`config.mk`:
```
export PLATFORM = asap7
export DESIGN_NAME = key_sequence_lock
export DESIGN_NICKNAME = d
export VERILOG_FILES = /design/src/rtl/key_sequence_lock.sv
export SDC_FILE = /design/constraint.sdc
export NUM_CORES = 1
export LEC_CHECK = 0
export BUFFER_PORTS_ARGS = -buffer_cell BUFx4_ASAP7_75t_R
export CAP_MARGIN = 10
export CORE_AREA = 1 1 8.1 11
export CORNER = TC
export CTS_CLUSTER_SIZE = 12
export DETAILED_ROUTE_END_ITERATION = 10
export DIE_AREA = 0 0 9.1 12
export PLACE_DENSITY_LB_ADDON = 0.05
export RECOVER_POWER = 100
export SLEW_MARGIN = 20
export SYNTH_ARGS = -nofsm -noshare
export SYNTH_HDL_FRONTEND = slang
export SYNTH_SLANG_ARGS = --single-unit
```
`constraint.sdc`:
```
# times in ps, capacitances in fF
create_clock -name clk -period 365 [get_ports clk]
set_input_delay 18.25 -clock clk [delete_from_list [all_inputs] [get_ports clk]]
set_output_delay 18.25 -clock clk [all_outputs]
set_load 0.5 [all_outputs]
```
`src/rtl/key_sequence_lock.sv`:
```
// Keypad sequence lock: collects SEQ_LEN key symbols and checks them
// against PASSCODE, driving unlock, error pulse and lockout status.
// Ports: clk, rst_n (async, active-low); key_code[1:0], key_valid from
// the key encoder; unlocked, error, locked_out, entry_count, fail_count.
module key_sequence_lock #(
  parameter int SEQ_LEN        = 4,
  parameter logic [2*SEQ_LEN-1:0] PASSCODE = (2*SEQ_LEN)'(8'h1B),
  parameter int MAX_FAIL       = 3,
  parameter int UNLOCK_CYCLES  = 8,
  parameter int LOCKOUT_CYCLES = 16,
  parameter int TIMEOUT_CYCLES = 64,
  localparam int EW = $clog2(SEQ_LEN+1),
  localparam int FW = $clog2(MAX_FAIL+1)
) (
  input  logic          clk,
  input  logic          rst_n,
  input  logic [1:0]    key_code,
  input  logic          key_valid,
  output logic          unlocked,
  output logic          error,
  output logic          locked_out,
  output logic [EW-1:0] entry_count,
  output logic [FW-1:0] fail_count
);

  localparam int SW = 2*(SEQ_LEN-1);
  localparam int HM = (UNLOCK_CYCLES > LOCKOUT_CYCLES) ?
                      UNLOCK_CYCLES : LOCKOUT_CYCLES;
  localparam int CW = $clog2(HM+1);
  localparam int TW = $clog2(TIMEOUT_CYCLES+1);

  localparam logic [EW-1:0] ELAST = EW'(SEQ_LEN-1);
  localparam logic [FW-1:0] FMAX  = FW'(MAX_FAIL);
  localparam logic [CW-1:0] UMAX  = CW'(UNLOCK_CYCLES-1);
  localparam logic [CW-1:0] LMAX  = CW'(LOCKOUT_CYCLES-1);
  localparam logic [TW-1:0] TMAX  = TW'(TIMEOUT_CYCLES-1);

  typedef enum logic [1:0] {
    IDLE, ENTRY, OPEN, LOCKOUT
  } state_t;

  state_t        state_q, state_d;
  logic          valid_q;
  logic [SW-1:0] shreg_q, shreg_d;
  logic [EW-1:0] entry_q, entry_d;
  logic [FW-1:0] fail_q, fail_d;
  logic [TW-1:0] timer_q, timer_d;
  logic [CW-1:0] cnt_q, cnt_d;
  logic          unl_q, unl_d;
  logic          err_q, err_d;
  logic          lock_q, lock_d;

  logic                 press;
  logic [2*SEQ_LEN-1:0] cand;
  logic [FW-1:0]        fail_inc;

  assign press = key_valid & ~valid_q;
  // Candidate sequence: stored symbols plus the symbol pressed now.
  assign cand  = {shreg_q, key_code};
  assign fail_inc = (fail_q == FMAX) ? fail_q : fail_q + FW'(1);

  always_comb begin
    state_d = state_q;
    shreg_d = shreg_q;
    entry_d = entry_q;
    fail_d  = fail_q;
    timer_d = timer_q;
    cnt_d   = cnt_q;
    unl_d   = 1'b0;
    err_d   = 1'b0;
    lock_d  = 1'b0;
    unique case (state_q)
      IDLE: begin
        if (press) begin
          shreg_d = cand[SW-1:0];
          entry_d = EW'(1);
          timer_d = '0;
          state_d = ENTRY;
        end
      end
      ENTRY: begin
        if (press) begin
          if (entry_q < ELAST) begin
            shreg_d = cand[SW-1:0];
            entry_d = entry_q + EW'(1);
            timer_d = '0;
          end else begin
            shreg_d = '0;
            entry_d = '0;
            cnt_d   = '0;
            if (cand == PASSCODE) begin
              unl_d   = 1'b1;
              fail_d  = '0;
              state_d = OPEN;
            end else begin
              err_d  = 1'b1;
              fail_d = fail_inc;
              if (fail_inc == FMAX) begin
                lock_d  = 1'b1;
                state_d = LOCKOUT;
              end else begin
                state_d = IDLE;
              end
            end
          end
        end else if (timer_q >= TMAX) begin
          // Timeout aborts the attempt but is not counted as a failure.
          err_d   = 1'b1;
          entry_d = '0;
          shreg_d = '0;
          state_d = IDLE;
        end else begin
          timer_d = timer_q + TW'(1);
        end
      end
      OPEN: begin
        if (cnt_q >= UMAX) begin
          state_d = IDLE;
        end else begin
          cnt_d = cnt_q + CW'(1);
          unl_d = 1'b1;
        end
      end
      LOCKOUT: begin
        if (cnt_q >= LMAX) begin
          fail_d  = '0;
          state_d = IDLE;
        end else begin
          cnt_d  = cnt_q + CW'(1);
          lock_d = 1'b1;
        end
      end
      default: state_d = IDLE;
    endcase
  end

  always_ff @(posedge clk or negedge rst_n) begin
    if (!rst_n) begin
      state_q <= IDLE;
      valid_q <= 1'b0;
      shreg_q <= '0;
      entry_q <= '0;
      fail_q  <= '0;
      timer_q <= '0;
      cnt_q   <= '0;
      unl_q   <= 1'b0;
      err_q   <= 1'b0;
      lock_q  <= 1'b0;
    end else begin
      state_q <= state_d;
      valid_q <= key_valid;
      shreg_q <= shreg_d;
      entry_q <= entry_d;
      fail_q  <= fail_d;
      timer_q <= timer_d;
      cnt_q   <= cnt_d;
      unl_q   <= unl_d;
      err_q   <= err_d;
      lock_q  <= lock_d;
    end
  end

  assign unlocked    = unl_q;
  assign error       = err_q;
  assign locked_out  = lock_q;
  assign entry_count = entry_q;
  assign fail_count  = fail_q;

endmodule

```
==> results of run 1 <==
## synth_stat cells, types with 2 or more instances
master	instances	area share [%]
OA21x2	18	7.9
DFFASRHQNx1	28	45
OA211x2	4	2.0
AO32x1	3	1.5
BUFx2	4	1.2
OAI22x1	5	3.1
AND3x1	3	1.1
INVx1	21	3.9
OAI21x1	4	2.0
NOR3x1	2	1.4
OR2x2	3	1.1
OR5x1	2	1.0
AO221x1	2	1.2
AND4x1	4	1.7
NAND2x1	10	3.7
AND2x2	13	4.9
OR3x1	9	3.4
AO21x1	12	4.5
BUFx6f	2	1.2
NOR2x1	7	2.6
## worst max-delay path, cell delays in order, from the launching register on
cell	delay [ps]
DFFASRHQNx1	90
INVx1	48
OA211x2	56
OA211x2	45
INVx1	26
AO21x1	25
## where the power goes
part | internal [mW] | switching [mW]
Combinational | 0.0801 | 0.0710
Clock | 0.00979 | 0.0288
Sequential | 0.117 | 0.0359
Total | 0.207 | 0.136
## kinds of logic after synthesis
group / after synthesis / synth area share [%]
buffers and inverters: 30 / 7.37
AND/OR/NAND/NOR: 55 / 21.9
AO/OA/AOI/OAI: 51 / 24.3
adder cells (fa/ha/maj): 1 / 0.562
flip-flops: 28 / 45.4
other: 2 / 0.375
## state kept, by name, summed over array words and instances, names as in the netlist
signal / cells
unlocked: 1
error: 1
cnt_q: 5
fail_count: 2
timer_q: 7
state_q: 2
entry_count: 2
valid_q: 1
locked_out: 1
shreg_q: 6
## timing repair
item,CTS,global route
hold buffers,5,2
setup buffers,0,0
endpoints found under the setup margin,0,0
endpoints found under the hold margin,29,2
## layout by cell type, fill, tap and decap left out, types with 7 or more instances in the layout
master,count
INVx1,23
DFFASRHQNx1,28
BUFx4,11
OR3x1,9
BUFx2,10
NAND2x1,10
TIEHIx1,28
NOR2x1,7
OA21x2,18
AND2x2,13
AO21x1,12
## stage by stage
stage / hold WS [ps] / power [mW]
3_5_place_dp: 33.6 / 0.308
2_1_floorplan: -2.91 / 0.288
5_1_grt: 14.1 / 0.358
4_1_cts: 0.313 / 0.347
6_report: 11.5 / 0.342
3_3_place_gp: 33.4 / 0.306
## routing by layer
| metal | share of wire [%] | vias to the layer above |
|---|---|---|
| M7 | 0 | - |
| M6 | 0 | 0 |
| M4 | 5.0 | 13 |
| M2 | 35 | 907 |
| M5 | 2.5 | 0 |
| M3 | 57 | 63 |
| M1 | - | 631 |
## worst max path at each step
| stage | start | end | slack [ps] | cells after the start |
|---|---|---|---|---|
| final | state_q[0] | timer_q[0] | 56 | 5 |
| after global placement | timer_q[1] | timer_q[3] | 82 | 5 |
| after CTS | timer_q[1] | timer_q[1] | 77 | 5 |
| after floorplan | timer_q[2] | timer_q[3] | 88 | 6 |
| after global routing | state_q[0] | timer_q[0] | 46 | 5 |
| after detailed placement | timer_q[1] | timer_q[3] | 80 | 5 |
## cell type report
cell class | instances | area, um^2 | share of cell area, %
Tap cell | 72 | 2.10 | 7.52
Timing Repair Buffer | 19 | 1.72 | 6.16
Clock inverter | 1 | 0.0729 | 0.261
Sequential cell | 28 | 10.6 | 38.0
Inverter | 23 | 1.01 | 3.60
Multi-Input combinational cell | 107 | 10.9 | 39.1
Clock buffer | 3 | 0.219 | 0.783
Tie cell | 29 | 1.27 | 4.54
==> qor.yml, run 1 <==
status: "finished clean"
worst_slack_ps: 55.7
synth_flop_cell: "DFFASRHQNx1"
m3WireLength_um: 248
powerDensity_mw_per_mm2: 12300
cp_max_fo: 10
gp_congestion: 0.585
layout-drive-gt1-share_pct: 30.0
num_antenna_cells: 0
fill_cells: 361
rrSetupSlack_ps: 56
cts_buffers: 3
cts_tree: "done"
cts_resized: 0
placedInstanceArea_um2: 27.2
grt_max_degree: 29
dr.first_iter.drc_count: 39
async_flop_share_pct: 100
worstSetupStartpointType: "flip-flop"
clockBufferDepth: 2
cts.clk_slew.worst_paths_ps: 52
grt_pass1_vias: 1606
via_count: 1614
leakage_nw: 18.0
die_width_um: 9.10
cts_root_buf: "BUFx2"
io_pins: 13
drcViolationCount: 0
ys_seq_elements: 28
overflow: 0
viasPerCell: 5.72
die_area_um2: 109
dp.final_hpwl_um: 333
drv_cap: 0
ys_seq_area_share_pct: 45.4
tightestPinTransition_ps: 125
postSynthAreaPerCell_um2: 0.140
reg2reg_to: "timer_q[0]"
routed_wirelength_um: 436
dr.pass1.iters: 4
finalMaxSlewViolations: 0
start_util_pct: 34.0
drt-m2-wl_um: 153
placed_cells: 271
syn-instance-count: 167
fmax_ghz: 3.23
wl_m4_um: 22
clock_latency_ps: 55
cp.required_ps: 402
core_area_um2: 68.8
grt_pass1_wl_um: 727
areaGrowthSynthToFinish_pct: 19.6
worstRegToRegCells: 5
worstSetupPathType: "reg -> reg"
ys_warn_count: 1
grtUsagem3_pct: 11.7
design_area_um2: 27.9
ir_drop_mv: 1.80
worstPathArrival_ps: 347
setup_viol: 0
m2_usage_pct: 10.6
netlist_area_um2: 23.4
htreeDepth: 1
period_share_pct: 84.7
clock_skew_ps: 7.10
hold_viol: 0
layout.cells.non_filler: 282
io_buffers: 11
min_path_type: "in -> async"
ant_nets: 0
top_usage_layer: "M3"
clock-sinks: 28
wl_per_cell_um: 1.55
slew_headroom_pct: 60.9
regToRegStartpoint: "state_q[0]"
critPathCaptureType: "flip-flop"
groute.layer.m4.usage_pct: 1.05
grt_usage_pct: 5.19
final_util_pct: 40.6
period_needed_ps: 309
rsz0062_at_grt: "no"
finalNetCount: 216
dp_slack_ps: 80.2
die_h_um: 12
fin_tns_setup_ps: 0
synth_cell_types: 31
num_rows: 36
No activity file was read; power rests on OpenSTA's default activity.
==> run 2, diff against run 1 <==
Clock period 365 ps to 320 ps, I/O delays scaled along.
==> run 2 against run 1 <==
  * Clock power increased by 35%
  * Via count rose by 4.2%
  * Setup slack got worse by 10 ps
  * Cell count rose by 2.1%
==> qor.yml, run 2 (synthesized netlist as in run 1, its figures left out) <==
fill_cells: 376  # +4.2%
rrSetupSlack_ps: 46  # -10 ps
io_buffers: 11  # unchanged
num_rows: 36  # unchanged
fin_tns_setup_ps: 0  # unchanged
drcViolationCount: 0  # unchanged
tightestPinTransition_ps: 124  # -0.812 ps
die_width_um: 9.10  # unchanged
min_path_type: "in -> async"
regToRegStartpoint: "timer_q[2]"
leakage_nw: 19.1  # +6.1%
worstPathArrival_ps: 311  # -35 ps
period_needed_ps: 274  # -35.0 ps
top_regs: "timer_q: 7 flops, shreg_q: 6 flops, cnt_q: 5 flops"
finalMaxSlewViolations: 0  # unchanged
status: "finished clean"
layout-drive-gt1-share_pct: 32.4  # +2.4 points
hold_slack_ps: 10.6  # -0.820 ps
setup_viol: 0  # unchanged
gp_congestion: 0.586  # +0.22%
core_area_um2: 68.8  # unchanged
worstRegToRegCells: 5  # unchanged
worstSetupStartpointType: "flip-flop"
top_register: "timer_q"
cp_max_fo: 6  # -4
clock-sinks: 28  # unchanged
ant_nets: 0  # unchanged
routed_wirelength_um: 451  # +3.4%
ir_drop_mv: 2.39  # +32%
htreeDepth: 1  # unchanged
dr.pass1.iters: 2  # -2
hold_viol: 0  # unchanged
num_antenna_cells: 0  # unchanged
slew_headroom_pct: 61.1  # +0.25 points
finalPower_mw: 0.412  # +20%
clock_latency_ps: 53  # -2 ps
cts_tree: "done"
cp.required_ps: 357  # -45 ps
clock_skew_ps: 5.09  # -2.01 ps
start_util_pct: 34.0  # unchanged
critPathCaptureType: "flip-flop"
grt_max_degree: 29  # unchanged
cts_resized: 0  # unchanged
period_share_pct: 85.7  # +0.97 points
overflow: 0  # unchanged
viasPerCell: 5.84  # +2.0%
clockBufferDepth: 2  # unchanged
worstSetupPathType: "reg -> reg"
dr.first_iter.drc_count: 56  # +44%
register_area_um2: 10.6  # unchanged
io_pins: 13  # unchanged
grt_pass1_wl_um: 739  # +1.7%
reg2reg_to: "timer_q[0]"
final_cell_mix: "DFFASRHQNx1, TIEHIx1, INVx1"
grt_pass1_vias: 1573  # -2.1%
die_h_um: 12  # unchanged
powerDensity_mw_per_mm2: 14400  # +18%
via_count: 1681  # +4.2%
dp.final_hpwl_um: 342  # +2.7%
fmax_ghz: 3.65  # +13%
die_area_um2: 109  # unchanged
cts.clk_slew.worst_paths_ps: 49  # -4 ps
largest_reg_flops: 7  # unchanged
rsz0062_at_grt: "no"
drv_cap: 0  # unchanged
multiInputGateArea_um2: 10.9  # unchanged
finalNetCount: 222  # +2.8%
cts_buffers: 3  # unchanged
wl_per_cell_um: 1.57  # +1.3%
areaGrowthSynthToFinish_pct: 22.3
cts_root_buf: "BUFx2"
grt_usage_pct: 5.32  # +0.13 points
## run 2: changes by cell type in the layout (fill, tap and decap cells not counted)
cell   previous run  this run
BUFx3             1         6
INVx1            23        22
BUFx8             0         1
INVx2             0         1
BUFx2            10        11
INVx3             1         0
## run 2: power breakdown
part / switching (mW) / total (mW) / internal, mW
logic: 0.0969 / 0.198 / 0.101
clock network: 0.0318 / 0.0521 / 0.0203
registers: 0.0289 / 0.162 / 0.133
total: 0.158 / 0.412 / 0.254
## run 2: final cells by class
type	instances	area share [%]
Timing Repair Buffer	25	7.81
Sequential cell	28	37.2
Tap cell	72	7.35
Clock buffer	4	1.38
Multi-Input combinational cell	107	38.3
Inverter	23	3.57
Tie cell	29	4.44
## run 2: metrics by stage
stage               cells  worst slack (ps)  area, um^2  utilization, %
finish                288              45.8        28.6            41.5
global route          288              37.3        28.6            41.5
CTS                   287              50.4        28.5            41.5
detailed placement    277              54.0        27.7            40.3
global placement      277              54.6        27.7            40.3
floorplan             194              43.0        24.5               -
## run 2: how the worst max path moves through the flow
stage | from | slack [ps] | depth (start not counted) | endpoint
after floorplan | timer_q[2] | 43 | 6 | timer_q[3]
after global placement | timer_q[3] | 55 | 5 | timer_q[1]
after detailed placement | timer_q[3] | 54 | 5 | timer_q[1]
after CTS | timer_q[2] | 50 | 5 | timer_q[1]
after global routing | timer_q[2] | 37 | 6 | shreg_q[1]
final | timer_q[2] | 46 | 5 | timer_q[0]
## run 2: layer usage
layer	wire, um	global-route usage (%)	part of all wire, %	vias to the layer above
M1	-	-	-	643
M2	163	11.0	36	972
M3	259	12.0	57	51
M4	19	1.05	4.2	15
M5	9	1.43	2.0	0
M6	0	0	0	0
M7	0	0	0	-
## run 2: repair_timing
action / in CTS / in global routing
hold endpoints to repair: 30 / 1
hold buffers: 6 / 1
setup buffers: 0 / 0
## run 2: worst max-delay path, stage by stage, from the launching register on
cell         delay (ps)
DFFASRHQNx1          69
OR5x1                56
OA211x2              36
OA211x2              44
INVx1                27
AO21x1               26
==> run 3, diff against run 2 <==
--- a/config.mk
+++ b/config.mk
@@ -13,4 +13,5 @@
 export DETAILED_ROUTE_END_ITERATION = 10
 export DIE_AREA = 0 0 9.1 12
+export GPL_ROUTABILITY_DRIVEN = 1
 export PLACE_DENSITY_LB_ADDON = 0.05
 export RECOVER_POWER = 100
==> constraint.sdc (replaced) <==
# times in ps, capacitances in fF
create_clock -name clk -period 320 [get_ports clk]
set_input_delay 0 -clock clk [delete_from_list [all_inputs] [get_ports clk]]
set_output_delay 0 -clock clk [all_outputs]
set_load 0.5 [all_outputs]
==> run 3 against run 2 <==
  * Sequential power barely moved
  * Maximum frequency rose by 0.17%
  * Register-to-register slack barely moved
  * Power rose by 0.19%
  * Utilization rose by 0.32 points
  * Routed wire length did not move
  * Design area rose by 0.77%
  * Largest cell class unchanged
==> qor.yml, run 3 (synthesized netlist as in run 1, its figures left out) <==
min_path_type: "in -> reg"
via_count: 1696  # +0.89%
routed_wirelength_um: 451  # unchanged
viasPerCell: 5.83  # -0.15%
fmax_ghz: 3.65  # +0.17%
cts_root_buf: "BUFx2"
dp.final_hpwl_um: 342  # unchanged
core_area_um2: 68.8  # unchanged
grt_pass1_wl_um: 742  # +0.41%
tightestPinTransition_ps: 124  # -0.283 ps
wl_per_cell_um: 1.55  # -1.0%
drv_cap: 0  # unchanged
leakage_nw: 19.3  # +1.1%
drcViolationCount: 0  # unchanged
cts_resized: 0  # unchanged
dr.pass1.iters: 2  # unchanged
clock-sinks: 28  # unchanged
worstSetupPathType: "reg -> reg"
setup_viol: 0  # unchanged
path_common_cell: "OA211x2"
cp_cell_sequence: "OR5x1 > OA211x2 > OA211x2 > INVx1 > AO21x1"
rsz0062_at_grt: "no"
io_buffers: 11  # unchanged
clock_latency_ps: 53  # about the same
top_regs: "timer_q: 7 flops, shreg_q: 6 flops, cnt_q: 5 flops"
slowest_delay_ps: 69  # about the same
ant_nets: 0  # unchanged
powerDensity_mw_per_mm2: 14300  # -0.58%
num_rows: 36  # unchanged
final_util_pct: 41.9  # +0.32 points
slew_headroom_pct: 61.2  # +0.089 points
htreeDepth: 1  # unchanged
num_antenna_cells: 0  # unchanged
final_cell_mix: "DFFASRHQNx1, TIEHIx1, INVx1"
cts_tree: "done"
die_h_um: 12  # unchanged
die_width_um: 9.10  # unchanged
worstPathArrival_ps: 311  # about the same
worstSetupStartpointType: "flip-flop"
layout-drive-gt1-share_pct: 33.3  # +0.93 points
top_register: "timer_q"
cp_max_fo: 6  # unchanged
cp.required_ps: 357  # about the same
grt_max_degree: 29  # unchanged
clock_skew_ps: 5.00  # -0.0873 ps
period_needed_ps: 274  # -0.464 ps
die_area_um2: 109  # unchanged
finalPower_mw: 0.413  # +0.19%
ir_drop_mv: 2.39  # about the same
finalNetCount: 225  # +1.4%
areaGrowthSynthToFinish_pct: 23.2
finalMaxSlewViolations: 0  # unchanged
critPathCaptureType: "flip-flop"
grt_pass1_vias: 1589  # +1.0%
hold_viol: 0  # unchanged
gp_congestion: 0.586  # unchanged
cts.clk_slew.worst_paths_ps: 49  # about the same
fin_tns_setup_ps: 0  # unchanged
cts_buffers: 3  # unchanged
period_share_pct: 85.6  # -0.15 points
hold_slack_ps: 3.41  # -7.23 ps
dr.first_iter.drc_count: 50  # -11%
largest_reg_flops: 7  # unchanged
io_pins: 13  # unchanged
grt_usage_pct: 5.33  # +0.013 points
start_util_pct: 34.0  # unchanged
clockBufferDepth: 2  # unchanged
overflow: 0  # unchanged
status: "finished clean"
crit_slowest_cell: "DFFASRHQNx1"
==> run 3: area by class of cell <==
class	count	area, um^2
clock buffer	4	0.394
multi-input combinational	107	10.9
tie	29	1.27
tap	72	2.10
timing repair buffer	28	2.45
sequential	28	10.6
inverter	23	1.02
fill	374	40.0
==> run 3: stage by stage <==
stage | std cells | area [um^2] | setup slack (ps)
2_1_floorplan | 194 | 24.5 | 43.0
3_3_place_gp | 277 | 27.7 | 54.6
3_5_place_dp | 277 | 27.7 | 54.0
4_1_cts | 290 | 28.8 | 50.4
5_1_grt | 291 | 28.8 | 37.3
6_report | 291 | 28.8 | 46.2
==> run 3: where the power goes <==
| group | switching, mW | internal, mW |
|---|---|---|
| combinational | 0.0972 | 0.101 |
| clock | 0.0317 | 0.0203 |
| sequential | 0.0289 | 0.133 |
| total | 0.158 | 0.255 |
==> run 3: layer usage <==
metal  global-route usage [%]  wire, um  vias to the layer above
M2                       11.1       164                      977
M5                       1.43         8                        0
M6                          0         0                        0
M1                          -         -                      649
M7                          0         0                        -
M4                       1.02        20                       15
M3                       12.1       257                       55
==> run 3: path summary, 6_finish.rpt <==
path,cells after the start,to,slack (ps),start
setup / recovery,5,timer_q[0],46,timer_q[2]
hold / removal,4,shreg_q[0],3,key_code[0]
setup reg to reg,5,timer_q[0],46,timer_q[2]
hold reg to reg,1,shreg_q[5],55,shreg_q[5]
max in group asynchronous,4,entry_count[1],278,rst_n
min in group asynchronous,4,fail_count[0],11,rst_n
==> run 3: repair_timing <==
action,CTS,global route
hold buffers,9,1
setup buffers,0,0
endpoints found under the hold margin,31,1
==> run 3: worst max-delay path: cells and delay by family (launching register included) <==
kind	cells	cell delay (ps)
buffers and inverters	1	27
AOI/OAI and AO/OA	3	105
and+or+nand+nor	1	55
DFF	1	69
